The PDK used here is ASAP7 with modified .lib files: the timing, capacitance and power values were changed, while the .lef, .gds and wire RC files are unchanged. All results below are for the modified .lib, and differ from what the original PDK gives.

$ cat src/rtl/ms_ctrl.sv
// Minesweeper sequencing controller: handshake intake, ordered datapath strobes, move count, watchdog.
// Optional selection screening is enabled by defining MS_SEL_CHECK_EN.
module ms_ctrl #(
  parameter int unsigned TIMEOUT = 16
) (
  input  logic        clka,
  input  logic        restart,
  input  logic        new_game,
  input  logic        in_valid,
  input  logic [4:0]  in_data,
  output logic        in_ready,
  input  logic        alu_done,
  input  logic        display_done,
  input  logic        gameover,
  input  logic        win,
  input  logic [24:0] cleared,
  output logic        start,
  output logic        load,
  output logic        decode,
  output logic        alu,
  output logic        display,
  output logic [4:0]  data,
  output logic [4:0]  moves,
  output logic        reject,
  output logic        game_won,
  output logic        err,
  output logic        busy
);

  typedef enum logic [2:0] {
    IDLE, START, WAIT_IN, LOAD, DECODE, ALU, DISP, OVER
  } state_t;

  localparam logic [7:0] WDOG_LAST = 8'(TIMEOUT - 1);
  localparam logic [4:0] MAX_MOVES = 5'd25;

  state_t      state_q, state_d;
  logic [4:0]  data_q, data_d;
  logic [4:0]  moves_q, moves_d;
  logic [7:0]  wdog_q, wdog_d;
  logic        game_won_q, game_won_d;
  logic        err_q, err_d;
  logic        reject_q, reject_d;
  logic [4:0]  strobe_q, strobe_d;
  logic        in_ready_q, in_ready_d;
  logic        busy_q, busy_d;
  logic        sel_bad;

`ifdef MS_SEL_CHECK_EN
  logic [31:0] cleared_ext;
  assign cleared_ext = {7'd0, cleared};
  assign sel_bad     = (in_data >= MAX_MOVES) || cleared_ext[in_data];
`else
  logic unused_cleared;
  assign unused_cleared = ^cleared;
  assign sel_bad        = 1'b0;
`endif

  always_comb begin
    state_d    = state_q;
    data_d     = data_q;
    moves_d    = moves_q;
    wdog_d     = wdog_q;
    game_won_d = game_won_q;
    err_d      = err_q;
    reject_d   = 1'b0;
    case (state_q)
      IDLE, OVER: begin
        if (new_game) begin
          state_d    = START;
          moves_d    = '0;
          game_won_d = 1'b0;
          err_d      = 1'b0;
        end
      end
      START: state_d = WAIT_IN;
      WAIT_IN: begin
        if (new_game) begin
          state_d = START;
        end else if (in_valid) begin
          if (sel_bad) begin
            reject_d = 1'b1;
          end else begin
            data_d  = in_data;
            state_d = LOAD;
          end
        end
      end
      LOAD: state_d = DECODE;
      DECODE: begin
        state_d = ALU;
        wdog_d  = '0;
      end
      ALU: begin
        if (alu_done) begin
          moves_d = (moves_q == MAX_MOVES) ? moves_q : moves_q + 5'd1;
          wdog_d  = '0;
          state_d = DISP;
        end else if (wdog_q == WDOG_LAST) begin
          err_d   = 1'b1;
          state_d = IDLE;
        end else begin
          wdog_d = wdog_q + 8'd1;
        end
      end
      DISP: begin
        if (display_done) begin
          if (gameover) begin
            state_d    = OVER;
            game_won_d = win;
          end else begin
            state_d = WAIT_IN;
          end
        end else if (wdog_q == WDOG_LAST) begin
          err_d   = 1'b1;
          state_d = IDLE;
        end else begin
          wdog_d = wdog_q + 8'd1;
        end
      end
      default: state_d = IDLE;
    endcase

    // Outputs are decoded from the next state so they register alongside it.
    strobe_d   = {state_d == START, state_d == LOAD, state_d == DECODE,
                  state_d == ALU, state_d == DISP};
    in_ready_d = (state_d == WAIT_IN);
    busy_d     = !(state_d inside {IDLE, WAIT_IN, OVER});
  end

  always_ff @(posedge clka) begin
    if (restart) begin
      state_q    <= IDLE;
      data_q     <= '0;
      moves_q    <= '0;
      wdog_q     <= '0;
      game_won_q <= 1'b0;
      err_q      <= 1'b0;
      reject_q   <= 1'b0;
      strobe_q   <= '0;
      in_ready_q <= 1'b0;
      busy_q     <= 1'b0;
    end else begin
      state_q    <= state_d;
      data_q     <= data_d;
      moves_q    <= moves_d;
      wdog_q     <= wdog_d;
      game_won_q <= game_won_d;
      err_q      <= err_d;
      reject_q   <= reject_d;
      strobe_q   <= strobe_d;
      in_ready_q <= in_ready_d;
      busy_q     <= busy_d;
    end
  end

  assign {start, load, decode, alu, display} = strobe_q;
  assign data     = data_q;
  assign moves    = moves_q;
  assign reject   = reject_q;
  assign game_won = game_won_q;
  assign err      = err_q;
  assign in_ready = in_ready_q;
  assign busy     = busy_q;

endmodule
$ cat config.mk
export PLATFORM = asap7
export DESIGN_NAME = ms_ctrl
export DESIGN_NICKNAME = d
export VERILOG_FILES = /design/src/rtl/ms_ctrl.sv
export SDC_FILE = /design/constraint.sdc
export NUM_CORES = 1
export LEC_CHECK = 0
export ABC_AREA = 1
export ABC_CLOCK_PERIOD_IN_PS = 190
export BC_NLDM_LIB_FILES = /design/modified/asap7sc7p5t_AO_RVT_FF_nldm_211120.lib /design/modified/asap7sc7p5t_INVBUF_RVT_FF_nldm_220122.lib /design/modified/asap7sc7p5t_OA_RVT_FF_nldm_211120.lib /design/modified/asap7sc7p5t_SIMPLE_RVT_FF_nldm_211120.lib /design/modified/asap7sc7p5t_SEQ_RVT_FF_nldm_220123.lib
export BUFFER_PORTS_ARGS = -buffer_cell BUFx2_ASAP7_75t_R
export CAP_MARGIN = 5
export CORE_ASPECT_RATIO = 1.75
export CORE_MARGIN = 0.75
export CORE_UTILIZATION = 48
export CORNER = BC
export DETAILED_ROUTE_END_ITERATION = 10
export GPL_TIMING_DRIVEN = 0
export PLACE_DENSITY = 0.78
export SLEW_MARGIN = 20
export SYNTH_ARGS = -nofsm -noshare
export SYNTH_HDL_FRONTEND = slang
export SYNTH_SLANG_ARGS = --single-unit
$ cat constraint.sdc
# times in ps, capacitances in fF
create_clock -name clka -period 190 [get_ports clka]
set_input_delay 38 -clock clka [delete_from_list [all_inputs] [get_ports clka]]
set_output_delay 38 -clock clka [all_outputs]
set_load 1 [all_outputs]
$ cat asap7_excerpts/config.mk
# Some lines of asap7/config.mk
# The design's config.mk overrides what is set with ?=.
export DONT_USE_CELLS          = *x1p*_ASAP7* *xp*_ASAP7*
export DONT_USE_CELLS          += SDF* ICG*
export PLACE_DENSITY ?= 0.60
export MIN_ROUTING_LAYER       ?= M2
export MIN_CLK_ROUTING_LAYER   ?= M4
export MAX_ROUTING_LAYER       ?= M7
$ cat asap7_excerpts/tech.lef
# Some lines of asap7/lef/asap7_tech_1x_201209.lef
LAYER M1
  TYPE ROUTING ;
  DIRECTION VERTICAL ;
  PITCH 0.036 ;
  WIDTH 0.018 ;
END M1
LAYER M2
  TYPE ROUTING ;
  DIRECTION HORIZONTAL ;
  WIDTH 0.018 ;
  PITCH 0.045 0.036 ;
END M2
LAYER M3
  TYPE ROUTING ;
  DIRECTION VERTICAL ;
  PITCH 0.036 ;
  WIDTH 0.018 ;
END M3
LAYER M4
  TYPE ROUTING ;
  DIRECTION HORIZONTAL ;
  PITCH 0.048 ;
  WIDTH 0.024 ;
END M4
LAYER M5
  TYPE ROUTING ;
  DIRECTION VERTICAL ;
  PITCH 0.048 ;
  WIDTH 0.024 ;
END M5
LAYER M6
  TYPE ROUTING ;
  DIRECTION HORIZONTAL ;
  PITCH 0.064 ;
  WIDTH 0.032 ;
END M6
LAYER M7
  TYPE ROUTING ;
  DIRECTION VERTICAL ;
  PITCH 0.064 ;
  WIDTH 0.032 ;
  TYPE ROUTING ;
  DIRECTION VERTICAL ;
END M7
# Some lines of asap7/lef/asap7sc7p5t_28_R_1x_220121a.lef
SITE asap7sc7p5t
  CLASS CORE ;
  SIZE 0.054 BY 0.270 ;
END asap7sc7p5t
$ cat asap7_excerpts/setRC.tcl
# Some lines of asap7/setRC.tcl
# kohm/um and fF/um, for estimates until the routed wires are extracted.
set_layer_rc -layer M2 -resistance 4.62311E-02 -capacitance 1.84542E-01
set_layer_rc -layer M3 -resistance 3.63251E-02 -capacitance 1.53955E-01
set_layer_rc -layer M4 -resistance 2.03083E-02 -capacitance 1.89434E-01
set_layer_rc -layer M5 -resistance 1.93005E-02 -capacitance 1.71593E-01
set_layer_rc -layer M6 -resistance 1.18619E-02 -capacitance 1.76146E-01
set_layer_rc -layer M7 -resistance 1.25311E-02 -capacitance 1.47030E-01
set_wire_rc -signal -resistance 3.23151E-02 -capacitance 1.73323E-01
set_wire_rc -clock -resistance 5.13971E-02 -capacitance 1.44549E-01
$ cat asap7_excerpts/modified/cells.lib
/* modified .lib (not the original values) */
/* An excerpt, not the whole library; the values are the modified ones that the flow read. It holds,
   for a selection of cell families, the type with the most total area after synthesis of the first
   run. It also covers part of the worst setup path after layout of the first run. Some of that
   path's arcs have their delay table, with only the index points near the path's slews and loads.
   Where several tables fit an arc's edges, the slowest sets its delay; tables that set no delay on
   this path are left out. The other tables are samples, cut to their first index points. All files
   have the units and conditions of the first. Other cells, attributes and tables are omitted. */
/* /design/modified/asap7sc7p5t_AO_RVT_FF_nldm_211120.lib (modified) */
library (asap7sc7p5t_AO_RVT_FF_nldm_211120) {
  delay_model : table_lookup;
  capacitive_load_unit (1,ff);
  leakage_power_unit : "1pW";
  time_unit : "1ps";
  voltage_unit : "1V";
  nom_voltage : 0.77;
  lu_table_template (delay_template_7x7_x1) {
    variable_1 : input_net_transition;
    variable_2 : total_output_net_capacitance;
  }
  cell (AO21x1_ASAP7_75t_R) {
    area : 0.08748;
    leakage_power () {
      value : 66.4322;
    }
    pin (Y) {
      direction : output;
      function : "(A1 * A2) + (B)";
    }
    pin (A1) {
      direction : input;
      capacitance : 0.843211;
    }
    pin (A2) {
      direction : input;
      capacitance : 0.862475;
    }
    pin (B) {
      direction : input;
      capacitance : 0.86287;
    }
  }
  cell (AOI21x1_ASAP7_75t_R) {
    area : 0.11664;
    pin (Y) {
      direction : output;
      function : "(!A1 * !B) + (!A2 * !B)";
      timing () {
        related_pin : "A1";
        timing_sense : negative_unate;
        timing_type : combinational;
        cell_rise (delay_template_7x7_x1) {
          index_1 ("5, 10, 20");
          index_2 ("2.88, 5.76");
          values ( \
            "10.7235, 16.9307", \
            "11.6722, 17.9154", \
            "13.5482, 19.8615" \
          );
        }
      }
    }
    pin (A1) {
      direction : input;
      capacitance : 1.68611;
    }
    pin (A2) {
      direction : input;
      capacitance : 1.48209;
    }
    pin (B) {
      direction : input;
      capacitance : 1.6886;
    }
  }
}
/* /design/modified/asap7sc7p5t_INVBUF_RVT_FF_nldm_220122.lib (modified) */
library (asap7sc7p5t_INVBUF_RVT_FF_nldm_211120) {
  lu_table_template (delay_template_7x7_x1) {
    variable_1 : input_net_transition;
    variable_2 : total_output_net_capacitance;
  }
  power_lut_template (power_template_7x7_x1) {
    variable_1 : input_transition_time;
    variable_2 : total_output_net_capacitance;
  }
  cell (BUFx3_ASAP7_75t_R) {
    area : 0.08748;
    pin (Y) {
      direction : output;
      function : "A";
      timing () {
        related_pin : "A";
        timing_sense : positive_unate;
        timing_type : combinational;
        cell_fall (delay_template_7x7_x1) {
          index_1 ("20, 40");
          index_2 ("1.44, 2.88, 5.76");
          values ( \
            "11.9802, 13.1217, 15.0492", \
            "15.2344, 16.4674, 18.4803" \
          );
        }
      }
    }
    pin (A) {
      direction : input;
      capacitance : 1.01253;
    }
  }
  cell (BUFx6f_ASAP7_75t_R) {
    area : 0.1458;
    leakage_power () {
      value : 109.591;
    }
    pin (Y) {
      direction : output;
      function : "A";
    }
    pin (A) {
      direction : input;
      capacitance : 1.94641;
    }
  }
  cell (INVx1_ASAP7_75t_R) {
    area : 0.04374;
    leakage_power () {
      value : 20.8744;
    }
    pin (Y) {
      direction : output;
      function : "!A";
      internal_power () {
        related_pin : "A";
        rise_power (power_template_7x7_x1) {
          index_1 ("5, 10");
          index_2 ("0.72, 1.44");
          values ( \
            "0.162359, 0.167214", \
            "0.156323, 0.159246" \
          );
        }
      }
    }
    pin (A) {
      direction : input;
      capacitance : 0.895668;
    }
  }
  cell (INVx2_ASAP7_75t_R) {
    area : 0.05832;
    pin (Y) {
      direction : output;
      function : "!A";
      timing () {
        related_pin : "A";
        timing_sense : negative_unate;
        timing_type : combinational;
        cell_fall (delay_template_7x7_x1) {
          index_1 ("10, 20, 40");
          index_2 ("1.44, 2.88, 5.76");
          values ( \
            "6.31546, 8.70129, 12.607", \
            "7.94146, 11.1256, 15.9906", \
            "9.96628, 14.2694, 20.7653" \
          );
        }
      }
    }
    pin (A) {
      direction : input;
      capacitance : 1.72979;
    }
  }
}
/* /design/modified/asap7sc7p5t_OA_RVT_FF_nldm_211120.lib (modified) */
library (asap7sc7p5t_OA_RVT_FF_nldm_211120) {
  lu_table_template (delay_template_7x7_x1) {
    variable_1 : input_net_transition;
    variable_2 : total_output_net_capacitance;
  }
  cell (OA21x2_ASAP7_75t_R) {
    area : 0.10206;
    leakage_power () {
      value : 66.3001;
    }
    pin (Y) {
      direction : output;
      function : "(A1 * B) + (A2 * B)";
    }
    pin (A1) {
      direction : input;
      capacitance : 0.729661;
    }
    pin (A2) {
      direction : input;
      capacitance : 0.765218;
    }
    pin (B) {
      direction : input;
      capacitance : 0.750859;
    }
  }
  cell (OAI21x1_ASAP7_75t_R) {
    area : 0.11664;
    pin (Y) {
      direction : output;
      function : "(!A1 * !A2) + (!B)";
      timing () {
        related_pin : "B";
        timing_sense : negative_unate;
        timing_type : combinational;
        when : "(!A1 * A2)";
        cell_fall (delay_template_7x7_x1) {
          index_1 ("10, 20, 40");
          index_2 ("1.44, 2.88");
          values ( \
            "9.27358, 12.1747", \
            "11.6215, 15.0811", \
            "14.6582, 19.1635" \
          );
        }
      }
    }
    pin (A1) {
      direction : input;
      capacitance : 1.46227;
    }
    pin (A2) {
      direction : input;
      capacitance : 1.27313;
    }
    pin (B) {
      direction : input;
      capacitance : 1.62709;
    }
  }
}
/* /design/modified/asap7sc7p5t_SIMPLE_RVT_FF_nldm_211120.lib (modified) */
library (asap7sc7p5t_SIMPLE_RVT_FF_nldm_250407) {
  lu_table_template (delay_template_7x7) {
    variable_1 : input_net_transition;
    variable_2 : total_output_net_capacitance;
  }
  power_lut_template (power_template_7x7) {
    variable_1 : input_transition_time;
    variable_2 : total_output_net_capacitance;
  }
  cell (AND2x2_ASAP7_75t_R) {
    area : 0.08748;
    cell_leakage_power : 39.2975;
    leakage_power () {
      value : 39.2975;
    }
    pin (Y) {
      direction : output;
      function : "(A * B)";
      internal_power () {
        related_pin : "B";
        rise_power (power_template_7x7) {
          index_1 ("5, 10, 20");
          index_2 ("1.44, 2.88, 5.76");
          values ( \
            "0.77959, 0.805623, 0.830681", \
            "0.767802, 0.790557, 0.81815", \
            "0.752967, 0.767042, 0.796597" \
          );
        }
      }
    }
    pin (A) {
      direction : input;
      capacitance : 0.63339;
    }
    pin (B) {
      direction : input;
      capacitance : 0.646252;
    }
  }
  cell (AND3x2_ASAP7_75t_R) {
    area : 0.10206;
    pin (Y) {
      direction : output;
      function : "(A * B * C)";
      timing () {
        related_pin : "B";
        timing_sense : positive_unate;
        timing_type : combinational;
        cell_rise (delay_template_7x7) {
          index_1 ("10, 20, 40");
          index_2 ("2.88, 5.76, 11.52");
          values ( \
            "17.8051, 21.3501, 27.5048", \
            "19.2655, 22.8027, 28.9558", \
            "21.727, 25.3335, 31.5415" \
          );
        }
      }
    }
    pin (A) {
      direction : input;
      capacitance : 0.732621;
    }
    pin (B) {
      direction : input;
      capacitance : 0.685815;
    }
    pin (C) {
      direction : input;
      capacitance : 0.72298;
    }
  }
  cell (NAND2x1_ASAP7_75t_R) {
    area : 0.08748;
    cell_leakage_power : 45.2741;
    leakage_power () {
      value : 45.2741;
    }
    pin (Y) {
      direction : output;
      function : "(!A) + (!B)";
      timing () {
        related_pin : "A";
        timing_sense : negative_unate;
        timing_type : combinational;
        cell_rise (delay_template_7x7) {
          index_1 ("5, 10, 20");
          index_2 ("0.72, 1.44, 2.88");
          values ( \
            "8.14269, 10.2451, 14.3318", \
            "9.86368, 11.9786, 16.0931", \
            "12.909, 15.4254, 19.7022" \
          );
        }
      }
    }
    pin (A) {
      direction : input;
      capacitance : 1.26241;
    }
    pin (B) {
      direction : input;
      capacitance : 1.26424;
    }
  }
  cell (NOR2x1_ASAP7_75t_R) {
    area : 0.08748;
    cell_leakage_power : 33.0285;
    leakage_power () {
      value : 33.0285;
    }
    pin (Y) {
      direction : output;
      function : "(!A * !B)";
    }
    pin (A) {
      direction : input;
      capacitance : 1.52522;
    }
    pin (B) {
      direction : input;
      capacitance : 1.54587;
    }
  }
  cell (NOR2x2_ASAP7_75t_R) {
    area : 0.1458;
    pin (Y) {
      direction : output;
      function : "(!A * !B)";
      timing () {
        related_pin : "A";
        timing_sense : negative_unate;
        timing_type : combinational;
        cell_fall (delay_template_7x7) {
          index_1 ("5, 10, 20, 40");
          index_2 ("5.76, 11.52, 23.04");
          values ( \
            "9.024, 14.046, 24.0027", \
            "10.1729, 15.21, 25.1903", \
            "12.497, 17.5717, 27.5633", \
            "16.1521, 22.193, 32.3504" \
          );
        }
      }
    }
    pin (A) {
      direction : input;
      capacitance : 2.95163;
    }
    pin (B) {
      direction : input;
      capacitance : 3.11721;
    }
  }
  cell (OR4x1_ASAP7_75t_R) {
    area : 0.10206;
    cell_leakage_power : 31.4134;
    leakage_power () {
      value : 31.4134;
    }
    pin (Y) {
      direction : output;
      function : "(A) + (B) + (C) + (D)";
      timing () {
        related_pin : "A";
        timing_sense : positive_unate;
        timing_type : combinational;
        cell_rise (delay_template_7x7) {
          index_1 ("5, 10, 20");
          index_2 ("0.72, 1.44, 2.88");
          values ( \
            "11.7808, 14.2133, 18.7751", \
            "13.4641, 15.8995, 20.4746", \
            "15.7845, 18.2684, 22.8825" \
          );
        }
      }
    }
    pin (A) {
      direction : input;
      capacitance : 0.965687;
    }
    pin (B) {
      direction : input;
      capacitance : 0.902058;
    }
    pin (C) {
      direction : input;
      capacitance : 0.900131;
    }
    pin (D) {
      direction : input;
      capacitance : 0.926751;
    }
  }
  cell (TIELOx1_ASAP7_75t_R) {
    area : 0.04374;
    cell_leakage_power : 0.857512;
    leakage_power () {
      value : 0.857512;
    }
    pin (L) {
      direction : output;
      function : "0";
    }
  }
  cell (XOR2x2_ASAP7_75t_R) {
    area : 0.16038;
    cell_leakage_power : 75.7056;
    leakage_power () {
      value : 75.7056;
    }
    pin (Y) {
      direction : output;
      function : "(A * !B) + (!A * B)";
      timing () {
        related_pin : "A";
        timing_sense : non_unate;
        timing_type : combinational;
        cell_rise (delay_template_7x7) {
          index_1 ("5, 10, 20");
          index_2 ("1.44, 2.88, 5.76");
          values ( \
            "16.899, 18.7903, 22.0099", \
            "17.9725, 19.8668, 23.0857", \
            "19.8394, 21.7353, 24.9562" \
          );
        }
      }
    }
    pin (A) {
      direction : input;
      capacitance : 1.00578;
    }
    pin (B) {
      direction : input;
      capacitance : 1.09256;
    }
  }
}
/* /design/modified/asap7sc7p5t_SEQ_RVT_FF_nldm_220123.lib (modified) */
library (asap7sc7p5t_SEQ_RVT_FF_nldm_220123) {
  lu_table_template (delay_template_7x7) {
    variable_1 : input_net_transition;
    variable_2 : total_output_net_capacitance;
  }
  power_lut_template (passive_power_template_7x1) {
    variable_1 : input_transition_time;
  }
  cell (DFFHQNx1_ASAP7_75t_R) {
    area : 0.2916;
    leakage_power () {
      value : 61.7862;
    }
    pin (QN) {
      direction : output;
      function : "IQN";
    }
    pin (CLK) {
      direction : input;
      capacitance : 0.574211;
      internal_power () {
        when : "(!D * !QN)";
        fall_power (passive_power_template_7x1) {
          index_1 ("5, 10");
          values ( \
            "0.970818, 0.962981" \
          );
        }
      }
    }
    pin (D) {
      direction : input;
      capacitance : 0.683485;
    }
    ff (IQN,IQNN) {
      clocked_on : "CLK";
      next_state : "!D";
    }
  }
  cell (DFFHQNx2_ASAP7_75t_R) {
    area : 0.30618;
    pin (QN) {
      direction : output;
      function : "IQN";
      timing () {
        related_pin : "CLK";
        timing_sense : non_unate;
        timing_type : rising_edge;
        cell_fall (delay_template_7x7) {
          index_1 ("10, 20");
          index_2 ("5.76, 11.52, 23.04");
          values ( \
            "39.5665, 47.0073, 59.0284", \
            "41.6434, 49.0847, 61.1063" \
          );
        }
      }
    }
    pin (CLK) {
      direction : input;
      capacitance : 0.574155;
    }
    pin (D) {
      direction : input;
      capacitance : 0.683708;
    }
    ff (IQN,IQNN) {
      clocked_on : "CLK";
      next_state : "!D";
    }
  }
}
# results with the modified .lib
# Cells and area after synthesis of the first run, for the excerpt's cell types
# lib_cell count total_area_um2
set synth_cells_by_type {}
lappend synth_cells_by_type {DFFHQNx1 30 8.748}
lappend synth_cells_by_type {INVx1 43 1.881}
lappend synth_cells_by_type {AND2x2 18 1.575}
lappend synth_cells_by_type {NOR2x1 18 1.575}
lappend synth_cells_by_type {AO21x1 16 1.400}
lappend synth_cells_by_type {AOI21x1 11 1.283}
lappend synth_cells_by_type {NAND2x1 11 0.962}
lappend synth_cells_by_type {NOR2x2 6 0.875}
lappend synth_cells_by_type {OA21x2 8 0.816}
lappend synth_cells_by_type {AND3x2 5 0.510}
lappend synth_cells_by_type {XOR2x2 3 0.481}
lappend synth_cells_by_type {OAI21x1 4 0.467}
lappend synth_cells_by_type {INVx2 7 0.408}
lappend synth_cells_by_type {BUFx6f 2 0.292}
lappend synth_cells_by_type {OR4x1 1 0.102}
lappend synth_cells_by_type {TIELOx1 1 0.044}
lappend synth_cells_by_type {{types not in the excerpt (15)} 47 5.468}
lappend synth_cells_by_type {total 231 26.886}

# Worst setup path after layout of the first run, arc by arc
# Loads are pin plus wire capacitance. Wire resistance can move a delay away from a plain table lookup.
dict set report layout_path_start {
  kind {register -> register}
  launch_clk_at_ps 27.7
}
# lib_cell arc edges input_wire_delay_ps input_transition_ps load_cap_fF arc_delay_ps
set layout_arcs {}
lappend layout_arcs {DFFHQNx2 {CLK to QN} {rise to fall} 0.0 16.2 9.01 43.9}
lappend layout_arcs {INVx5 {A to Y} {fall to rise} 2.4 31.6 9.60 17.1}
lappend layout_arcs {AND3x2 {B to Y} {rise to rise} 1.1 23.6 3.42 20.2}
lappend layout_arcs {OAI21x1 {B to Y} {rise to fall} 0.3 12.4 2.41 11.8}
lappend layout_arcs {NOR2x1 {B to Y} {fall to rise} 0.2 16.8 3.35 12.2}
lappend layout_arcs {INVx2 {A to Y} {rise to fall} 0.2 18.1 1.77 8.3}
lappend layout_arcs {AOI21x1 {A1 to Y} {fall to rise} 0.1 10.1 2.97 11.8}
lappend layout_arcs {NOR2x2 {A to Y} {rise to fall} 0.3 19.0 12.30 16.8}
lappend layout_arcs {BUFx3 {A to Y} {fall to fall} 1.7 29.3 1.57 13.6}
lappend layout_arcs {AOI21x1 {A2 to Y} {fall to rise} 0.1 4.9 2.02 9.1}
lappend layout_arcs {NOR3x1 {B to Y} {rise to fall} 0.2 16.0 0.81 8.6}
dict set report layout_capture {
  arrival_ps 207.8
  required_time_ps 215.9
  slack_ps 8.1
}

# results with the modified .lib
==> results of run 1 <==
per-stage QoR:
step | hold slack (ps) | power, uW | TNS [ps]
2_1_floorplan | 34.3 | 1200 | 0
3_3_place_gp | 35.4 | 1290 | -0.526
3_5_place_dp | 35.6 | 1290 | -0.960
4_1_cts | 26.1 | 1420 | 0
5_1_grt | 26.7 | 1550 | 0
6_report | 26.3 | 1500 | 0
sequential cells by signal, summed over array words and instances, names as in the netlist:
signal	flops
busy	1
strobe_q	5
wdog_q	8
data	5
state_q	3
err	1
in_ready	1
moves	5
game_won	1
power by group:
group	switching, uW	internal (uW)
sequential	46.9	427
combinational	543	351
clock	92.6	38.1
layout make-up:
class	instances	area (um^2)	area share, %
well taps	72	2.10	6.50
flip-flops and latches	30	8.78	27.2
tie cells	1	0.0437	0.136
multi-input cells	142	15.0	46.5
repair buffers	37	2.78	8.63
clock inverters	2	0.117	0.361
inverters	53	2.58	7.99
clock buffers	5	0.365	1.13
plain buffers	5	0.510	1.58
path summary, 6_finish.rpt:
| path | startpoint | end | cells after the start |
|---|---|---|---|
| worst min register to register | err$_SDFFE_PP0P_ | err$_SDFFE_PP0P_ | 2 |
| worst min-delay path | restart | wdog_q[6]$_SDFFE_PP0P_ | 3 |
| worst max-delay path | state_q[2]$_SDFF_PP0_ | data[4]$_SDFFE_PP0P_ | 10 |
| worst max register to register | state_q[2]$_SDFF_PP0_ | data[4]$_SDFFE_PP0P_ | 10 |
critical path, delay by kind of cell (launching register included):
| kind | cells | cell delay [ps] |
|---|---|---|
| buffers and inverters | 3 | 39 |
| DFF | 1 | 44 |
| AOI/OAI and AO/OA | 3 | 33 |
| and+or+nand+nor | 4 | 58 |
cells in the final DEF (no fill, tap or decap), types with 4 or more instances in the layout:
cell type,synthesis,layout
INVx1,43,43
INVx2,7,9
NOR3x1,5,5
AND4x1,8,8
DFFHQNx1,30,28
AO21x1,16,16
OA21x2,8,8
BUFx2,3,39
BUFx3,0,6
NOR2x1,18,18
AND3x2,5,5
AND3x1,13,13
NOR2x2,6,6
AND2x2,18,18
NAND2x1,11,11
AOI21x1,11,11
OAI21x1,4,4
timing repair:
item,4_1_cts,5_1_grt
endpoints found under the hold margin,0,0
setup endpoints to repair,0,4
gates resized for setup,0,2
setup buffers,0,6
routing by layer:
| metal | part of all wire [%] | global-route usage, % |
|---|---|---|
| M4 | 5.0 | 1.20 |
| M5 | 3.9 | 3.29 |
| M2 | 32 | 13.3 |
| M6 | 0 | 0 |
| M7 | 0 | 0 |
| M3 | 59 | 17.7 |
kinds of logic (layout without fill, tap and decap cells):
| family | count (synthesis) | in the layout | synth area share [%] |
|---|---|---|---|
| DFF | 30 | 30 | 32.5 |
| other | 1 | 1 | 0.163 |
| xor gates and xnor gates | 3 | 3 | 1.79 |
| AOI/OAI and AO/OA | 47 | 47 | 18.9 |
| and+or+nand+nor | 92 | 92 | 35.1 |
| buffers and inverters | 58 | 102 | 11.5 |
==> impl_metrics.ini, run 1 <==
[status]
status = finished, final reports clean

[critical_path]
r2r_slack_ps = 8
start_kind = flop
path_cells = INVx5 -> AND3x2 -> OAI21x1 -> NOR2x1 -> INVx2 -> AOI21x1 -> NOR2x2 -> BUFx3 -> AOI21x1 -> NOR3x1
max_stage_delay_ps = 44
arrival_ps = 208
cp_slowest_cell = DFFHQNx2
end_kind = flop
required_ps = 216
crit_top_cell = AOI21x1
cp_max_fo = 10
crit_type = flop to flop

[min_path]
min_path_type = input port to flop

[die]
io-pin-count = 58
die_h_um = 11.4
die_w_um = 7.16
die-area_um2 = 81.6
start_util_pct = 49.3
rows = 36
core-area_um2 = 54.6

[clock_tree]
clk_latency_ps = 28
htree_levels = 2
root_buffer = BUFx2
cts_tree = built
cts.sinks = 30
cts_buffers = 5
clockBufferDepth = 2
cts.reportedPaths.clkPinSlew_ps = 17
cts_hold_buffers = 0

[route]
drc = 0
vias = 1893
post_drt_wl_per_cell_um = 1.32
via_per_inst = 5.46
ant_nets = 0
wl_m2_um = 144
routed_wl_um = 457
wl_m4_um = 23
drt-initial-drc-count = 16
drtPass1Iterations = 2
dr_wl_m3_um = 270

[pwr]
power.density_nw_per_um2 = 46400
p_leak_uw = 0.0110
worst_ir_drop_vdd_mv = 27.4

[flow_run]
cap_violations = 0

[placement]
post-place-ws_ps = -0.960
placed_cells = 334
io_buffer_count = 31
post-dp-hpwl_um = 375
dpl_cell_area_um2 = 31.2
gp_congestion = 0.459

[global_route]
grt_pass1_wl_um = 786
grt_max_degree = 11
grt_pass1_vias = 1917
grt_usage_pct = 7.46
gr-total-overflow = 0

[finish]
final_area_um2 = 32.3
antennaDiodeCount = 0
area_growth_pct = 20.1
final_util_pct = 59.1
fillCellCount = 343
drive_gt1_share_pct = 39.6
fin_cells = 347
nets = 313

[sta]
finalClockSkew_ps = 2.65
maxSlewViolCount = 0
setup-violations-final = 0
period_share_pct = 95.7
setup_ws_ps = 8.12
max_freq_mhz = 5500
slew_headroom_pct = 85.5
hold_violations = 0
period_needed_ps = 182
rsz0062_at_grt = false
tightest_slew_ps = 46.4

[logic_synthesis]
ys_ff_latch = 30
yosysUniqueCellTypes = 31
syn_area_per_cell_um2 = 0.116
synth_async_sr_flop_share_pct = 0
yosysWarnings = 1
yosys.cell_count.top_type = INVx1
synth_nets = 269
synthTopCellsByArea = DFFHQNx1 33%, INVx1 7.0%, AND2x2 5.9%
syn_area_um2 = 26.9
synth_ff_type = DFFHQNx1
synth_cells = 231
seq_area_frac_synth_pct = 32.5
ys_top_cells_by_count = 43 x INVx1, 30 x DFFHQNx1, 18 x AND2x2, 18 x NOR2x1, 16 x AO21x1
synth_top_area_share_pct = 32.5
yosysTopAreaCell = DFFHQNx1
Note: power is estimated with default switching activity, not from simulation.
==> inputs of run 2 (changes only) <==
Settings changed: ABC_AREA 1 to default, CORE_UTILIZATION 48 to 47.
# results with the modified .lib
==> run 2 against run 1 <==
Via count shrank 2.5%. Largest cell class unchanged. Largest power group unchanged. Sequential power shrank 1%. Global-route usage is essentially flat. Non-clock buffer count grew 12. Critical path type unchanged. Critical path depth shrank 3.
==> impl_metrics.ini, run 2 <==
[route]
drc = 0
wl_m2_um = 141
post_drt_wl_per_cell_um = 1.43
wl_m4_um = 25
via_per_inst = 5.82
routed_wl_um = 454
dr_wl_m3_um = 262
drtPass1Iterations = 2
drt-initial-drc-count = 20
ant_nets = 0
vias = 1846

[sta]
max_freq_mhz = 5330
maxSlewViolCount = 0
slew_headroom_pct = 85.4
rsz0062_at_grt = true
finalClockSkew_ps = 2.66
period_share_pct = 98.7
hold_violations = 0
hold_ws_ps = 26.1
period_needed_ps = 188
tightest_slew_ps = 46.8
setup-violations-final = 0

[logic_synthesis]
yosysUniqueCellTypes = 36
ys_top_cells_by_count = 30 x DFFHQNx1, 28 x INVx1, 15 x NOR2x1, 14 x AND3x1, 13 x NAND2x1
seq_area_frac_synth_pct = 36.7
synth_nets = 233
yosysTopAreaCell = DFFHQNx1
synth_async_sr_flop_share_pct = 0
synth_ff_type = DFFHQNx1
synth-xor-area-share_pct = 2.02
synthTopCellsByArea = DFFHQNx1 37%, NOR2x1 5.5%, AND3x1 5.1%
synth_compound_area_share_pct = 21.3
synth_cells = 195
yosys.cell_count.top_type = DFFHQNx1
synth_comb_area_leader = simple AND/OR/NAND/NOR gates
synth_top_area_share_pct = 36.7
ys_ff_latch = 30
syn_area_per_cell_um2 = 0.122
yosysWarnings = 1
synthAdderAreaFrac_pct = 0
syn_area_um2 = 23.8
synthSimpleGateAreaFrac_pct = 31.0

[critical_path]
path_cells = INVx3 -> OR3x1 -> OA211x2 -> OA211x2 -> BUFx4f -> INVx2 -> AND3x1
arrival_ps = 210
end_kind = flop
r2r.worst_path.cells = 7
start_kind = flop
max_stage_delay_ps = 43
crit_top_cell = OA211x2
r2r_start = state_q[2]$_SDFF_PP0_
r2r_end = strobe_q[0]$_SDFF_PP0_
crit_start = state_q[2]$_SDFF_PP0_
required_ps = 213
crit_type = flop to flop
cp_max_fo = 10
cp_slowest_cell = DFFHQNx2
r2r_slack_ps = 2

[pwr]
p_leak_uw = 0.00974
worst_ir_drop_vdd_mv = 14.4
power.density_nw_per_um2 = 41500
internal-power_uw = 755
clkPwrFrac_pct = 12.2
seqPwrFrac_pct = 37.0
combPwrFrac_pct = 50.9
power_uw = 1260
swShare_pct = 40.2
netSwitchingPower_uw = 508

[finish]
drive_gt1_share_pct = 47.4
final_cell_mix = 39 x BUFx2, 26 x INVx1, 24 x DFFHQNx1, 16 x BUFx3, 15 x NOR2x1
final_common_cell = BUFx2
antennaDiodeCount = 0
area_growth_pct = 27.7
largest_reg_flops = 8
nets = 286
regMostFlops = wdog_q

[min_path]
hold_end = data[4]$_SDFFE_PP0P_
min_path_type = input port to flop
holdPathStages = 3
hold_start = in_data[4]

[clock_tree]
root_buffer = BUFx2
cts.sinks = 30
cts.reportedPaths.clkPinSlew_ps = 17
clk_latency_ps = 28
htree_levels = 2
cts_tree = built
cts_buffers = 5
clockBufferDepth = 2

[status]
status = finished, final reports clean

[global_route]
grt_pass1_wl_um = 731
grt_pass1_vias = 1766
grt_usage_pct = 7.44
gr-total-overflow = 0
grt_max_degree = 11

[die]
rows = 34
core-area_um2 = 49.1
start_util_pct = 48.6
io-pin-count = 58
die_h_um = 10.9
die_w_um = 6.88
die-area_um2 = 75.2

[placement]
io_buffer_count = 30
gp_congestion = 0.486
post-dp-hpwl_um = 342

[flow_run]
cap_violations = 0
run 2: logic make-up (layout without fill, tap and decap cells):
kind of cell | after synthesis | after routing
AOI/OAI and AO/OA | 45 | 45
xor gates and xnor gates | 3 | 3
buffers and inverters | 39 | 93
DFF | 30 | 30
other | 1 | 1
and+or+nand+nor | 77 | 77
run 2: power groups by stage:
stage | Combinational [uW] | Sequential [uW] | Clock [uW]
after floorplan | 485 | 471 | 0
after global placement | 562 | 474 | 0
after detailed placement | 563 | 474 | 0
after CTS | 618 | 466 | 155
after global routing | 666 | 469 | 162
final | 642 | 467 | 153
run 2: what timing repair did:
action	in CTS	in global routing
hold buffers	0	0
pin swaps	4	2
setup buffers	8	8
resized for setup	8	8
setup endpoints to repair	9	9
run 2: worst max-delay path, delay by kind of cell (launching register included):
family	cells	cell delay [ps]
compound gates	2	58
flops	1	43
simple gates	2	42
buf+inv	3	35
run 2: how the worst max path moves through the flow:
stage | to | depth (start not counted) | slack, ps
global placement | data[4]$_SDFFE_PP0P_ | 6 | -17
finish | strobe_q[0]$_SDFF_PP0_ | 7 | 2
floorplan | data[0]$_SDFFE_PP0P_ | 6 | -4
detailed placement | data[4]$_SDFFE_PP0P_ | 6 | -18
CTS | data[2]$_SDFFE_PP0P_ | 7 | -0.4
global route | strobe_q[1]$_SDFF_PP0_ | 7 | -0.7
run 2: area by class of cell:
class,instances,area (um^2)
inverter,31,1.46
clock inverter,2,0.131
timing repair buffer,46,3.65
fill,284,18.6
multi-input combinational,125,13.1
tie,1,0.0437
buffer,8,0.758
tap,68,1.98
clock buffer,6,0.481
sequential,30,8.84
run 2: metrics by stage:
step	cells	TNS (ps)	setup slack (ps)	cell area [um^2]	utilization (%)
floorplan	195	-22.9	-3.97	23.9	-
global placement	293	-128	-17.3	28.0	57.1
detailed placement	293	-131	-17.6	28.0	57.1
CTS	309	-0.404	-0.404	29.5	60.1
global route	317	-1.29	-0.675	30.4	62.0
finish	317	0	2.50	30.4	62.0
run 2: per-layer routing:
metal,vias up,share of wire (%),global-route usage [%]
M1,768,-,-
M2,956,31,12.0
M3,90,58,18.0
M4,32,5.5,1.91
M5,0,5.3,3.78
M6,0,0,0
M7,-,0,0
==> inputs of run 3 (changes only) <==
Settings changed: SETUP_SLACK_MARGIN from default to 40.0.
# results with the modified .lib
==> run 3 against run 2 <==
Cell count is 3.8% higher. Largest cell class unchanged. Combinational power is 17% higher. Utilization is 3.3 points higher. Fmax is 0.92% higher. Critical path depth stayed put. Setup slack better by 1.7 ps. Flip-flop and latch count stayed put. Clock power hardly changed. Critical path type unchanged. Global-route usage is 0.32 points higher. Die area stayed put. Final area is 5.4% higher. First-iteration DRC count is 25% lower.
==> impl_metrics.ini, run 3 (same netlist as run 2, synthesis figures left out) <==
[global_route]
grt_max_degree = 11
grt_pass1_wl_um = 778
grt_usage_pct = 7.76
grt_pass1_vias = 1890
gr-total-overflow = 0

[critical_path]
crit_type = flop to flop
end_kind = flop
critPathBufInv = 2
max_stage_delay_ps = 44
required_ps = 214
arrival_ps = 209
crit_family = compound AO/OA/AOI/OAI gates
cp_max_fo = 10
cp_slowest_cell = DFFHQNx2
start_kind = flop
path_cells = BUFx3 -> OR4x1 -> OA211x2 -> OA211x2 -> BUFx6f -> AO21x1 -> AOI21x1
crit_top_cell = OA211x2

[route]
drc = 0
wl_m2_um = 151
routed_wl_um = 473
vias = 1891
wl_m4_um = 25
dr_wl_m3_um = 274
drt-initial-drc-count = 15
post_drt_wl_per_cell_um = 1.44
via_per_inst = 5.75
drtPass1Iterations = 3
ant_nets = 0

[finish]
final_cell_mix = 40 x BUFx2, 28 x BUFx3, 24 x DFFHQNx1, 23 x INVx1, 14 x NOR2x1
largest_reg_flops = 8
nets = 298
fillCellCount = 275
drive_gt1_share_pct = 53.3
regMostFlops = wdog_q
final_common_cell = BUFx2
final_area_um2 = 32.1
area_growth_pct = 34.6
antennaDiodeCount = 0

[sta]
period_share_pct = 97.8
period_needed_ps = 186
tightest_slew_ps = 44.3
finalClockSkew_ps = 2.28
finalSetupTns_ps = 0
setup_ws_ps = 4.21
maxSlewViolCount = 0
rsz0062_at_grt = true
slew_headroom_pct = 86.2
max_freq_mhz = 5380
setup-violations-final = 0
hold_violations = 0

[pwr]
p_leak_uw = 0.0106
power.density_nw_per_um2 = 42900
power_uw = 1370
worst_ir_drop_vdd_mv = 14.0

[placement]
post-place-ws_ps = -18.2
io_buffer_count = 30
post-dp-hpwl_um = 339
dpl_cell_area_um2 = 28.1
gp_congestion = 0.489

[status]
status = finished, final reports clean

[flow_run]
cap_violations = 0

[clock_tree]
htree_levels = 2
cts.sinks = 30
clockBufferDepth = 2
cts_buffers = 5
clk_latency_ps = 28
cts_hold_buffers = 0
cts.reportedPaths.clkPinSlew_ps = 17
root_buffer = BUFx2
cts_tree = built

[die]
start_util_pct = 48.6
die-area_um2 = 75.2
rows = 34
die_h_um = 10.9
io-pin-count = 58
die_w_um = 6.88
core-area_um2 = 49.1

[min_path]
min_path_type = input port to flop
run 3: cell types whose count changed in the layout (fill, tap and decap cells not counted), moves of 2 or more:
cell / previous run / this run
BUFx3: 16 / 28
INVx2: 4 / 6
INVx1: 26 / 23
BUFx4f: 2 / 0
BUFx6f: 2 / 4
run 3: worst min-delay path, stage by stage:
cell and delay (ps):
BUFx2 8, AND4x2 9, AO21x2 11
run 3: timing repair:
item | CTS | global route
pin swaps | 18 | 9
resized for setup | 18 | 3
setup buffers | 23 | 5
endpoints found under the setup margin | 28 | 29
run 3: final cells by class:
type / count / area [um^2] / share of cell area, %
repair buffers: 58 / 4.69 / 14.6
multi-input cells: 125 / 13.6 / 42.3
clock buffers: 7 / 0.554 / 1.73
clock inverters: 1 / 0.0583 / 0.182
inverters: 31 / 1.52 / 4.73
flip-flops and latches: 30 / 8.84 / 27.5
well taps: 68 / 1.98 / 6.18
tie cells: 1 / 0.0437 / 0.136
plain buffers: 8 / 0.816 / 2.55
run 3: worst paths after layout:
check,depth (start not counted),slack (ps),end,start
hold / removal,3,28,data[4]$_SDFFE_PP0P_,in_data[4]
hold reg to reg,2,40,wdog_q[5]$_SDFFE_PP0P_,wdog_q[5]$_SDFFE_PP0P_
setup reg to reg,7,4,busy$_SDFF_PP0_,state_q[2]$_SDFF_PP0_
setup / recovery,7,4,busy$_SDFF_PP0_,state_q[2]$_SDFF_PP0_
run 3: per-layer routing:
metal | vias up | part of all wire [%] | track usage (%)
M1 | 790 | - | -
M2 | 988 | 32 | 13.3
M3 | 90 | 58 | 18.9
M4 | 23 | 5.3 | 0.980
M5 | 0 | 4.4 | 3.84
M6 | 0 | 0 | 0
M7 | - | 0 | 0
run 3: where the power goes:
part | total, uW | internal, uW | switching [uW]
clock network | 153 | 57.7 | 95.6
logic | 754 | 353 | 401
registers | 467 | 423 | 44.1
run 3: through the flow:
stage	hold WS, ps	cells	util [%]
global route	26.6	329	65.4
detailed placement	39.1	293	57.3
global placement	38.2	293	57.3
finish	28.0	329	65.4
CTS	27.7	324	64.3
floorplan	36.9	195	-
